## config.mk

```make
export PLATFORM = asap7
export DESIGN_NAME = fixed_point_mul_scheduler_flat
export DESIGN_NICKNAME = d
export VERILOG_FILES = /design/src/rtl/fixed_point_mul_scheduler_pkg.sv /design/src/rtl/fixed_point_mul_scheduler_if.sv /design/src/rtl/fixed_point_mul_pipe.sv /design/src/rtl/fixed_point_mul_scheduler.sv /design/src/flat_wrapper.sv
export SDC_FILE = /design/constraint.sdc
export NUM_CORES = 1
export LEC_CHECK = 0
export ABC_AREA = 1
export BUFFER_PORTS_ARGS = -buffer_cell BUFx2_ASAP7_75t_R
export CORE_ASPECT_RATIO = 0.75
export CORE_MARGIN = 0.75
export CORE_UTILIZATION = 45
export CORNER = BC
export CTS_CLUSTER_SIZE = 16
export DETAILED_ROUTE_END_ITERATION = 6
export PLACE_DENSITY = 0.67
export SYNTH_ARGS = -nofsm -noshare
export SYNTH_HDL_FRONTEND = slang
export SYNTH_HIERARCHICAL = 1
export SYNTH_MINIMUM_KEEP_SIZE = 0
export SYNTH_SLANG_ARGS = --single-unit
```

## constraint.sdc

```tcl
# times in ps, capacitances in fF
create_clock -name clk -period 815 [get_ports clk]
set_input_delay 40.75 -clock clk [delete_from_list [all_inputs] [get_ports clk]]
set_output_delay 40.75 -clock clk [all_outputs]
set_load 3 [all_outputs]
```

## src/rtl/fixed_point_mul_scheduler_pkg.sv

```systemverilog
// Shared widths, Q-format range limits and the pipeline stage record for the
// shared fixed-point multiplier scheduler.
package fixed_point_mul_scheduler_pkg;

   // Stage records use fixed-width containers so one typedef serves every parameter set
   localparam int PROD_CW = 64;
   localparam int ID_CW   = 8;

   function automatic int calc_w(input int n_bits, input int q_bits);
      return n_bits + q_bits;
   endfunction

   function automatic int calc_id_w(input int n_req);
      return (n_req > 1) ? $clog2(n_req) : 1;
   endfunction

   function automatic longint fx_max(input int n_bits, input int q_bits);
      return (64'sd1 <<< (n_bits + q_bits - 1)) - 64'sd1;
   endfunction

   function automatic longint fx_min(input int n_bits, input int q_bits);
      return -(64'sd1 <<< (n_bits + q_bits - 1));
   endfunction

   typedef struct packed {
      logic                      vld;
      logic [ID_CW-1:0]          id;
      logic signed [PROD_CW-1:0] prod;
   } mul_stage_t;

endpackage

```

## src/rtl/fixed_point_mul_scheduler_if.sv

```systemverilog
// Requester operand bus and tagged result stream of the multiplier scheduler.
interface fixed_point_mul_scheduler_if
   import fixed_point_mul_scheduler_pkg::*;
#(
   parameter int N_REQ_P  = 4,
   parameter int N_BITS_P = 8,
   parameter int Q_BITS_P = 8
);
   localparam int W    = calc_w(N_BITS_P, Q_BITS_P);
   localparam int ID_W = calc_id_w(N_REQ_P);

   logic [N_REQ_P-1:0]         req_valid;
   logic [N_REQ_P-1:0]         req_ready;
   logic [N_REQ_P-1:0][W-1:0]  req_a;
   logic [N_REQ_P-1:0][W-1:0]  req_b;
   logic                       res_valid;
   logic                       res_ready;
   logic [ID_W-1:0]            res_id;
   logic [W-1:0]               res_data;
   logic                       res_overflow;
   logic                       busy;

   modport master (
      output req_valid, req_a, req_b, res_ready,
      input  req_ready, res_valid, res_id, res_data, res_overflow, busy
   );

   modport slave (
      input  req_valid, req_a, req_b, res_ready,
      output req_ready, res_valid, res_id, res_data, res_overflow, busy
   );
endinterface

```

## src/rtl/fixed_point_mul_pipe.sv

```systemverilog
// Stallable multiply / round-half-up / range-check pipeline.
// FIXED_POINT_SATURATION_EN clamps out-of-range results; otherwise they wrap.
module fixed_point_mul_pipe
   import fixed_point_mul_scheduler_pkg::*;
#(
   parameter int  N_BITS_P      = 8,
   parameter int  Q_BITS_P      = 8,
   parameter int  MUL_LATENCY_P = 3,
   parameter int  ID_W          = 2,
   localparam int W             = calc_w(N_BITS_P, Q_BITS_P)
) (
   input  logic            clk,
   input  logic            rst,
   input  logic            en,
   input  logic            in_vld,
   input  logic [ID_W-1:0] in_id,
   input  logic [W-1:0]    in_a,
   input  logic [W-1:0]    in_b,
   output logic            out_vld,
   output logic [ID_W-1:0] out_id,
   output logic [W-1:0]    out_data,
   output logic            out_ovf,
   output logic            busy
);
   localparam longint MAXV = fx_max(N_BITS_P, Q_BITS_P);
   localparam longint MINV = fx_min(N_BITS_P, Q_BITS_P);

   logic [MUL_LATENCY_P:0]    vld_pipe;
   logic                      op_vld;
   logic [ID_W-1:0]           op_id;
   logic signed [W-1:0]       op_a, op_b;
   logic signed [2*W-1:0]     prod_w;
   mul_stage_t                s_in, s_last;
   logic signed [PROD_CW-1:0] rnd, sel;
   logic                      ovf;
   logic                      unused_bits;

   always_ff @(posedge clk or posedge rst)
      if (rst) begin
         op_vld <= 1'b0;
         op_id  <= '0;
         op_a   <= '0;
         op_b   <= '0;
      end else if (en) begin
         op_vld <= in_vld;
         op_id  <= in_id;
         op_a   <= in_a;
         op_b   <= in_b;
      end

   assign prod_w = op_a * op_b;
   assign s_in   = '{vld: op_vld, id: ID_CW'(op_id), prod: PROD_CW'(prod_w)};
   assign vld_pipe[0] = op_vld;

   generate
      if (MUL_LATENCY_P > 1) begin : g_mid
         mul_stage_t mid [MUL_LATENCY_P-1:1];
         always_ff @(posedge clk or posedge rst)
            if (rst) begin
               for (int k = 1; k < MUL_LATENCY_P; k++) mid[k] <= '0;
            end else if (en) begin
               mid[1] <= s_in;
               for (int k = 2; k < MUL_LATENCY_P; k++) mid[k] <= mid[k-1];
            end
         for (genvar k = 1; k < MUL_LATENCY_P; k++) begin : g_v
            assign vld_pipe[k] = mid[k].vld;
         end
         assign s_last = mid[MUL_LATENCY_P-1];
      end else begin : g_direct
         assign s_last = s_in;
      end
   endgenerate

   // Product magnitude stays below 2^(2W-1), so adding the half-LSB cannot overflow the container
   assign rnd = (s_last.prod + (64'sd1 <<< (Q_BITS_P - 1))) >>> Q_BITS_P;
   assign ovf = (rnd > MAXV) || (rnd < MINV);
`ifdef FIXED_POINT_SATURATION_EN
   assign sel = !ovf ? rnd : (rnd[PROD_CW-1] ? MINV : MAXV);
`else
   assign sel = rnd;
`endif
   assign unused_bits = ^{sel[PROD_CW-1:W], s_last.id[ID_CW-1:ID_W]};

   always_ff @(posedge clk or posedge rst)
      if (rst) begin
         out_vld  <= 1'b0;
         out_id   <= '0;
         out_data <= '0;
         out_ovf  <= 1'b0;
      end else if (en) begin
         out_vld  <= s_last.vld;
         out_id   <= s_last.id[ID_W-1:0];
         out_data <= sel[W-1:0];
         out_ovf  <= s_last.vld & ovf;
      end

   assign vld_pipe[MUL_LATENCY_P] = out_vld;
   assign busy = |vld_pipe;

endmodule

```

## src/rtl/fixed_point_mul_scheduler.sv

```systemverilog
// Round-robin arbiter sharing one pipelined Q-format multiplier between requesters.
// Build option FIXED_POINT_SATURATION_EN selects saturating instead of wrapping results.
module fixed_point_mul_scheduler
   import fixed_point_mul_scheduler_pkg::*;
#(
   parameter int N_REQ_P       = 4,
   parameter int N_BITS_P      = 8,
   parameter int Q_BITS_P      = 8,
   parameter int MUL_LATENCY_P = 3
) (
   input logic                        clk,
   input logic                        rst,
   fixed_point_mul_scheduler_if.slave bus
);
   localparam int ID_W = calc_id_w(N_REQ_P);

   logic [ID_W-1:0]    last_grant, gnt_id, idx;
   logic [N_REQ_P-1:0] grant;
   logic               gnt_any, advance, xfer;
   int                 idx_i;

   assign advance = !bus.res_valid || bus.res_ready;

   // First valid requester after the last winner, wrapping at N_REQ_P-1
   always_comb begin
      grant   = '0;
      gnt_id  = '0;
      gnt_any = 1'b0;
      idx_i   = 0;
      idx     = '0;
      for (int k = 1; k <= N_REQ_P; k++) begin
         idx_i = (int'(last_grant) + k) % N_REQ_P;
         idx   = ID_W'(idx_i);
         if (!gnt_any && bus.req_valid[idx]) begin
            grant[idx] = 1'b1;
            gnt_id     = idx;
            gnt_any    = 1'b1;
         end
      end
   end

   assign bus.req_ready = (rst || !advance) ? '0 : grant;
   assign xfer          = gnt_any && advance && !rst;

   always_ff @(posedge clk or posedge rst)
      if (rst)       last_grant <= ID_W'(N_REQ_P - 1);
      else if (xfer) last_grant <= gnt_id;

   fixed_point_mul_pipe #(
      .N_BITS_P      (N_BITS_P),
      .Q_BITS_P      (Q_BITS_P),
      .MUL_LATENCY_P (MUL_LATENCY_P),
      .ID_W          (ID_W)
   ) u_pipe (
      .clk      (clk),
      .rst      (rst),
      .en       (advance),
      .in_vld   (xfer),
      .in_id    (gnt_id),
      .in_a     (bus.req_a[gnt_id]),
      .in_b     (bus.req_b[gnt_id]),
      .out_vld  (bus.res_valid),
      .out_id   (bus.res_id),
      .out_data (bus.res_data),
      .out_ovf  (bus.res_overflow),
      .busy     (bus.busy)
   );

endmodule
```

## src/flat_wrapper.sv

```systemverilog
// flat-port wrapper written by rule: the top's interface ports become plain ports
module fixed_point_mul_scheduler_flat import fixed_point_mul_scheduler_pkg::*;
#(
   parameter int N_REQ_P       = 4,
   parameter int N_BITS_P      = 8,
   parameter int Q_BITS_P      = 8,
   parameter int MUL_LATENCY_P = 3
)
  (clk, rst, bus_req_valid, bus_req_a, bus_req_b, bus_res_ready, bus_req_ready, bus_res_valid, bus_res_id, bus_res_data, bus_res_overflow, bus_busy);
  fixed_point_mul_scheduler_if #(.N_REQ_P(N_REQ_P), .N_BITS_P(N_BITS_P), .Q_BITS_P(Q_BITS_P)) bus_i ();
  input logic clk;
  input logic rst;
  input wire logic [$bits(bus_i.req_valid)-1:0] bus_req_valid;
  input wire logic [$bits(bus_i.req_a)-1:0] bus_req_a;
  input wire logic [$bits(bus_i.req_b)-1:0] bus_req_b;
  input wire logic [$bits(bus_i.res_ready)-1:0] bus_res_ready;
  output wire logic [$bits(bus_i.req_ready)-1:0] bus_req_ready;
  output wire logic [$bits(bus_i.res_valid)-1:0] bus_res_valid;
  output wire logic [$bits(bus_i.res_id)-1:0] bus_res_id;
  output wire logic [$bits(bus_i.res_data)-1:0] bus_res_data;
  output wire logic [$bits(bus_i.res_overflow)-1:0] bus_res_overflow;
  output wire logic [$bits(bus_i.busy)-1:0] bus_busy;
  assign bus_i.req_valid = bus_req_valid;
  assign bus_i.req_a = bus_req_a;
  assign bus_i.req_b = bus_req_b;
  assign bus_i.res_ready = bus_res_ready;
  assign bus_req_ready = bus_i.req_ready;
  assign bus_res_valid = bus_i.res_valid;
  assign bus_res_id = bus_i.res_id;
  assign bus_res_data = bus_i.res_data;
  assign bus_res_overflow = bus_i.res_overflow;
  assign bus_busy = bus_i.busy;
  fixed_point_mul_scheduler #(.N_REQ_P(N_REQ_P), .N_BITS_P(N_BITS_P), .Q_BITS_P(Q_BITS_P), .MUL_LATENCY_P(MUL_LATENCY_P)) u_core (.clk(clk), .rst(rst), .bus(bus_i));
endmodule
```

Word-level counts from Yosys, hierarchy flattened. Cells that the tools add are included.

Input bits: 135. Logic and storage cells: 88. Register bits after elaboration: 127. Output and inout port bits: 25.

Multipliers: 1. Order comparisons: 11. Bitwise gates (word level): 4. Mux-type cells: 33. Add/subtract/negate cells: 5. Reduce and logical (&&, ||, !) cells: 19.

Operators with widths (count): 16-bit binary-select mux with 2-bit select (2); 32-bit by 9-bit adder with 33-bit output, second input constant (1); 16-bit by 16-bit multiplier with 32-bit output (1); 16-bit two-way mux (2); 25-bit by 16-bit greater-than comparator with 1-bit output, second input constant (1); 25-bit by 16-bit less-than comparator with 1-bit output, second input constant (1); 4-bit two-way mux (5); 2-bit by 3-bit less-than comparator with 1-bit output, second input constant (5); 1-bit two-way mux (12); 4-bit OR (3); 1-bit logical AND (9); 1-bit binary-select mux with 2-bit select (4); 1-bit demux with 2-bit select (4); 2-bit by 1-bit >= comparator with 1-bit output, second input constant (4); 2-bit two-way mux (4); 1-bit logical NOT (6); 2-bit by 1-bit adder with 2-bit output, second input constant (2); 2-bit adder, second input constant (2); 4-bit OR reduction (1); 1-bit logical OR (3); 1-bit bitwise AND (1).

Longest topological paths before layout. Gate-level depths: netlist (run 1).

Depth after elaboration: 15. Gate-level depth with buffers: 27. Mapped depth without buffers: 25.

Modules after synthesis. Netlist (run 1), hierarchy kept.

Modules (own cells, without submodules): fixed_point_mul_pipe (cells an instance 1879, sequential area each 42.078 um2, times used 1, area each 216.717 um2); fixed_point_mul_scheduler (cells an instance 488, sequential area each 0.758 um2, times used 1, area each 45.038 um2).

Worst setup path after synthesis (run 1). No wires, ideal clock.

Path type: register to register. Start: register u_core.u_pipe.op_a[15]. End: register u_core/u_pipe/g_mid.mid[31] (netlist name). Required time: 799.9 ps. Clock period less this slack: 636.4 ps. Arrival: 621.3 ps. Buffers on the path: 2. Library setup time: 15.1 ps. Setup slack: 178.6 ps. Cell stages (with the launch flop): 24. Cell sequence: DFFASRHQNx1 BUFx3 BUFx2 NOR2x1 AND2x2 INVx1 AND3x1 INVx1 FAx1 FAx1 FAx1 FAx1 INVx1 FAx1 XOR2x2 AND2x2 AND2x2 AND2x2 INVx1 AND3x1 INVx1 OAI21x1 NAND2x1 AOI21x1.

Word-level cells in the longest chain between the ends: 1.

RTL lines: start: declaration (line fixed_point_mul_pipe.sv:31) `logic signed [W-1:0] op_a, op_b;`; start signal: assignment (line fixed_point_mul_pipe.sv:47) `op_a <= in_a;`; 16-bit by 16-bit multiplier with 32-bit output (line fixed_point_mul_pipe.sv:51) `assign prod_w = op_a * op_b;`.

Every way passes these cells. A chain may end at the register's enable or synchronous reset.

Final worst setup path (run 1).
Start: register u_core.u_pipe.op_b[8]. End: register u_core/u_pipe/g_mid.mid[31] (netlist name).

Word-level cells in the longest chain between the ends: 1.

RTL lines: start: declaration (line fixed_point_mul_pipe.sv:31); start signal: assignment (line fixed_point_mul_pipe.sv:48) `op_b <= in_b;`; 16-bit by 16-bit multiplier with 32-bit output (line fixed_point_mul_pipe.sv:51).

Every way passes these cells.

==> results of run 1 <==
how the worst max path moves through the flow:
stage                           start                          end  slack, ps  cells past startpoint
2_1_floorplan  u_core/u_pipe/op_a[15]  u_core/u_pipe/g_mid.mid[31]        179                     23
3_3_place_gp    u_core/u_pipe/op_b[8]  u_core/u_pipe/g_mid.mid[31]        148                     22
3_5_place_dp    u_core/u_pipe/op_b[8]  u_core/u_pipe/g_mid.mid[31]        136                     22
4_1_cts         u_core/u_pipe/op_b[8]  u_core/u_pipe/g_mid.mid[31]        133                     22
5_1_grt         u_core/u_pipe/op_b[8]  u_core/u_pipe/g_mid.mid[31]        110                     22
6_report        u_core/u_pipe/op_b[8]  u_core/u_pipe/g_mid.mid[31]        138                     22
cell families after synthesis:
group                    synth area share, %
AO/OA/AOI/OAI                           19.4
XOR/XNOR                                9.09
adder cells (fa/ha/maj)                 18.2
buffers and inverters                   14.9
flip-flops                              16.4
other                                 0.0334
AND/OR/NAND/NOR                         22.0
synth_stat cells, drive strengths merged, types with 9 or more instances:
library cell    n  share of area, %
DFFASRHQN     113                16
OAI21         117               5.2
NAND3           9              0.60
AND2           93               3.1
AO21          144               4.8
OA21           13              0.51
BUF           127               4.1
INV           639                11
AOI21         177               7.9
NAND2          98               3.4
AND3           10              0.33
FA            229                18
XOR2          126               7.7
NOR2          411                14
XNOR2          22               1.3
sequential cells by signal, summed over array words and instances, names as in the netlist:
name and cells:
u_core/u_pipe/out_ovf 1, u_core/u_pipe/op_a 16, u_core/u_pipe/out_data 16, u_core/u_pipe/out_id 2, u_core/u_pipe/op_id 2, u_core/u_pipe/g_mid.mid 56, u_core/u_pipe/op_b 16, u_core/u_pipe/out_vld 1
u_core/last_grant 2, u_core/u_pipe/op_vld 1
per-layer routing:
layer,vias up,part of all wire (%)
M1,6684,-
M5,2,1.4
M3,1060,45
M2,9774,42
M6,0,0
M4,100,12
M7,-,0
repair_timing:
item,CTS,global route
hold buffers,2,0
setup endpoints to repair,0,0
endpoints found under the hold margin,2,0
cells in the final DEF, fill, tap and decap left out, drive strengths merged, types with 9 or more instances in the layout:
| cell type | n |
|---|---|
| TIEHI | 113 |
| NOR2 | 411 |
| NAND3 | 9 |
| OAI21 | 117 |
| AO21 | 144 |
| INV | 648 |
| FA | 229 |
| AND2 | 93 |
| XNOR2 | 22 |
| AOI21 | 177 |
| BUF | 206 |
| XOR2 | 126 |
| NAND2 | 98 |
| AND3 | 10 |
| DFFASRHQN | 113 |
| OA21 | 13 |
metrics by stage:
step | setup slack [ps] | utilization (%) | hold WS, ps | instances | area [sq um]
final | 138 | 48.9 | 10.2 | 2760 | 283
after global routing | 110 | 48.9 | 8.86 | 2760 | 283
after CTS | 133 | 48.9 | 7.56 | 2760 | 283
after global placement | 148 | 47.6 | 38.7 | 2725 | 275
after floorplan | 179 | - | 32.2 | 2478 | 267
after detailed placement | 136 | 47.6 | 38.9 | 2726 | 275
worst reg2reg max path: cells and delay by family, from the launching register on:
family	cells	stage delay, ps
compound gates	2	20
xor+xnor	2	71
fa+ha+maj	5	311
buf+inv	6	90
flops	1	38
simple gates	7	135
area by class of cell:
class	instances	area, sq um	share of cell area, %
multi-input combinational	1486	180	63.7
sequential	113	42.8	15.2
inverter	639	28.2	9.97
timing repair buffer	184	13.9	4.91
clock buffer	22	6.09	2.16
tap	193	5.63	1.99
tie	113	4.94	1.75
clock inverter	10	1.08	0.382
==> impl_metrics.csv, run 1 <==
group,metric,value,unit
clock_network,clock_sinks,113,
timing,hold_viol,0,
timing,min_period,677,ps
logic_synthesis,netlist_instances,2367,
finish,n_fill_cell,3013,
finish,insertedDiodeCount,0,
min_path,hp-class,"input port to async pin",
detailed_routing,m4_length,601,um
clock_network,clock_latency,67,ps
worst_setup_path,critPathMaxFanout,18,
timing,skew,12.9,ps
run_status,status,"completed",
detailed_routing,wl_m2,2050,um
timing,maxSlewViolCount,0,
timing,rsz0062_at_grt,"no",
logic_synthesis,synth_cell_types,43,
worst_setup_path,ff2ff_setup_slack,138,ps
floorplan,core,578,sq um
grt,grt_use_total,9.57,%
grt,grt_max_degree,116,
floorplan,die_h,22.4,um
finish,area_growth,7.99,%
logic_synthesis,yosysSeqAreaShare,16.4,%
grt,m3_usage,17.1,%
worst_setup_path,cp-end-kind,"register",
clock_network,h-tree-depth,4,
worst_setup_path,path_cells,"BUFx3, XOR2x2, AND2x2, INVx1, AND3x1, INVx1, FAx1, FAx1, FAx1, FAx1, INVx1, FAx1, XOR2x2, AND2x2, AND2x2, AND2x2, INVx1, AND3x1, INVx1, OAI21x1, NAND2x1, AOI21x1",
timing,min_period_over_period,83.1,%
clock_network,cts_resized,0,
grt,use_m2,25.5,%
worst_setup_path,r2r-end,"u_core/u_pipe/g_mid.mid[31]",
flow_run,drv_cap,0,
detailed_routing,vias_per_cell,6.38,
floorplan,floorplan.initialDensity,45.3,%
detailed_routing,drt-total-wl,4940,um
worst_setup_path,cp.required,864,ps
floorplan,rows,77,
finish,drive_gt1_share,19.6,%
floorplan,die_x,29.3,um
timing,fmax,1480,MHz
clock_network,numCtsBuffers,17,
finish,nets,2918,
detailed_routing,wl_m3,2210,um
clock_network,clock_path_buffers,2,
detailed_routing,route.detailed.drc,0,
worst_setup_path,critPathBufInv,6,
clock_network,cts_setup_buffers,0,
clock_network,root_buffer,"BUFx8",
timing,setup_viol,0,
timing,finalSetupTns,0,ps
detailed_routing,drtIter0Drc,466,
worst_setup_path,ff2ff_path_depth,22,
logic_synthesis,syn-cell-area,262,sq um
detailed_routing,drtPass1Iterations,4,
grt,grt_pass1_wl,8360,um
detailed_routing,vias,17620,
worst_setup_path,worstPathArrival,726,ps
placed_design,detailed_place_hpwl,4100,um
logic_synthesis,synth_warnings,34,
worst_setup_path,cp_slowest_cell,"FAx1",
logic_synthesis,avgSynthCellArea,0.111,sq um
clock_network,clk_pin_slew,11,ps
worst_setup_path,critPathKind,"register to register",
grt,grt_pass1_vias,17151,
detailed_routing,wl_per_cell,1.79,um
floorplan,die_area,657,sq um
placed_design,gp_congestion,0.584,
grt,grt.busiest_layer,"M2",
grt,grt_overflow,0,
worst_setup_path,timing.rr.start,"u_core/u_pipe/op_b[8]",
clock_network,tritoncts,"done",
worst_setup_path,max_stage_delay,86,ps
logic_synthesis,ys.flop_type,"DFFASRHQNx1",
logic_synthesis,synth_seq_cells,113,
timing,relSlewSlack,3.97,%
detailed_routing,ant_nets,0,
worst_setup_path,startpoint_type,"register",
logic_synthesis,async_reset_ff_share,100,%
placed_design,port_buffers,159,
grt,use_m4,3.23,%
worst_setup_path,cpLargestDelayFamily,"adder cells",
timing,tightest_slew,307,ps
floorplan,io_pins,160,
Power of run 1 is not shown: default switching activity piles up to over one toggle a cycle in this logic, so the estimate is an artifact.
==> run 2, diff against run 1 <==
PLACE_DENSITY = 0.69   (was 0.67)
clock period = 550 ps   (was 815 ps; I/O delays follow)
==> run 2 against run 1 <==
The run now ends with negative setup slack unresolved. Global-route usage rose by 0.068 points. Count of clock-buffer cells in the layout grew 4. Worst hold slack got worse by 6.5 ps. Setup slack lost 150 ps. Maximum frequency increased by 19%. Die area stayed put. Clock skew down 1.3 ps. Non-clock buffer count is 230 higher. Critical endpoint is now u_core/u_pipe/g_mid.mid[22]. Largest cell class unchanged.
==> impl_metrics.csv, run 2 (same netlist as run 1, synthesis figures left out) <==
group,metric,value,unit
clock_network,root_buffer,"BUFx8",
floorplan,rows,77,
worst_setup_path,critPathMaxFanout,5,
finish,multi_input_area,182,sq um
clock_network,clk_pin_slew,11,ps
detailed_routing,wl_per_cell,1.69,um
finish,max_flop_register,"u_core/u_pipe/g_mid.mid",
finish,final_cell_mix,"INVx1, NOR2x1, FAx1",
floorplan,die_area,657,sq um
worst_setup_path,cp.required,595,ps
grt,grt_max_degree,113,
finish,insertedDiodeCount,0,
finish,largest_register_ff_count,56,
clock_network,h-tree-depth,4,
grt,grt_overflow,0,
detailed_routing,drt-total-wl,5060,um
timing,maxSlewViolCount,0,
timing,relSlewSlack,12.9,%
placed_design,gp_congestion,0.577,
grt,grt_pass1_vias,17736,
clock_network,clock_sinks,113,
timing,min_period_over_period,103,%
floorplan,die_x,29.3,um
placed_design,port_buffers,159,
min_path,hp-class,"input port to async pin",
detailed_routing,drtPass1Iterations,4,
run_status,violations,"negative setup slack",
detailed_routing,wl_m3,2370,um
timing,hold_viol,0,
floorplan,core,578,sq um
clock_network,numCtsBuffers,17,
timing,tightest_slew,279,ps
detailed_routing,vias,18668,
floorplan,io_pins,160,
finish,area_growth,17.7,%
detailed_routing,m4_length,614,um
placed_design,place_ws,-26.4,ps
clock_network,tritoncts,"done",
worst_setup_path,startpoint_type,"register",
finish,regArea,42.8,sq um
detailed_routing,wl_m2,2020,um
grt,grt_pass1_wl,8490,um
worst_setup_path,cp-end-kind,"register",
timing,fmax,1760,MHz
detailed_routing,drtIter0Drc,358,
timing,setup_slack,-17.0,ps
timing,min_period,567,ps
run_status,status,"complete, but fails checks",
timing,setup_viol,16,
finish,final_common_cell,"INVx1",
detailed_routing,vias_per_cell,6.24,
placed_design,detailed_place_hpwl,4270,um
worst_setup_path,worstPathArrival,612,ps
timing,rsz0062_at_grt,"yes",
detailed_routing,ant_nets,0,
finish,nets,3148,
clock_network,clock_path_buffers,2,
floorplan,die_h,22.4,um
worst_setup_path,critPathKind,"register to register",
flow_run,drv_cap,0,
detailed_routing,route.detailed.drc,0,
floorplan,floorplan.initialDensity,45.3,%
grt,grt_use_total,9.64,%
finish,n_fill_cell,2944,
timing,skew,11.6,ps
finish,drive_gt1_share,27.2,%
clock_network,clock_latency,65,ps
-- run 2: per-stage QoR --
stage	utilization, %	hold slack [ps]	cells	setup TNS [ps]	area, sq um
after floorplan	-	18.9	2478	-75.1	269
after global placement	50.3	35.6	2871	-165	291
after detailed placement	50.3	36.1	2871	-282	291
after CTS	52.0	3.33	2929	-192	301
after global routing	53.3	3.49	2990	-551	308
final	53.3	3.70	2990	-172	308
-- run 2: area by class of cell --
class | instances | share of cell area [%]
clock inverters | 6 | 0.166
clock buffers | 26 | 2.21
flip-flops and latches | 113 | 13.9
tie cells | 113 | 1.60
inverters | 639 | 9.18
repair buffers | 414 | 12.0
well taps | 193 | 1.83
multi-input cells | 1486 | 59.1
-- run 2: layer usage --
metal	track usage (%)	up-vias	share of wire, %
M7	0	-	0
M6	0	0	0
M5	1.12	0	1.1
M4	3.06	65	12
M3	18.1	1130	47
M2	25.0	10328	40
M1	-	7145	-
-- run 2: timing repair --
action | 4_1_cts | 5_1_grt
gates resized for setup | 7 | 43
hold buffers | 3 | 0
endpoints found under the setup margin | 17 | 17
cloned | 0 | 1
setup buffers | 23 | 60
endpoints found under the hold margin | 16 | 0
pin swaps | 29 | 83
-- run 2: final timing paths --
check,cells past startpoint,from,end,slack (ps)
worst max-delay path,24,u_core/u_pipe/op_b[2],u_core/u_pipe/g_mid.mid[22],-17
worst min-delay path,4,rst,u_core/u_pipe/op_id[0],4
worst max register to register,24,u_core/u_pipe/op_b[2],u_core/u_pipe/g_mid.mid[22],-17
worst min register to register,1,u_core/u_pipe/out_data[14],u_core/u_pipe/out_data[14],39
max in group asynchronous,4,rst,u_core/u_pipe/g_mid.mid[25],454
min in group clk,6,bus_req_a[39],u_core/u_pipe/op_a[7],5
-- run 2: worst max-delay path, stage by stage (launching register included) --
cell	delay, ps
DFFASRHQNx1	52
BUFx3	22
BUFx3	20
NOR2x2	11
FAx1	30
INVx1	15
FAx1	35
INVx1	15
FAx1	31
INVx1	14
FAx1	33
INVx1	15
FAx1	29
INVx1	13
FAx1	39
BUFx3	18
XOR2x2	22
AO21x1	21
AO21x1	19
AOI21x1	14
OAI21x1	12
AOI21x1	17
BUFx3	16
XNOR2x2	21
AO21x1	13
Power of run 2 is left out for the same reason.
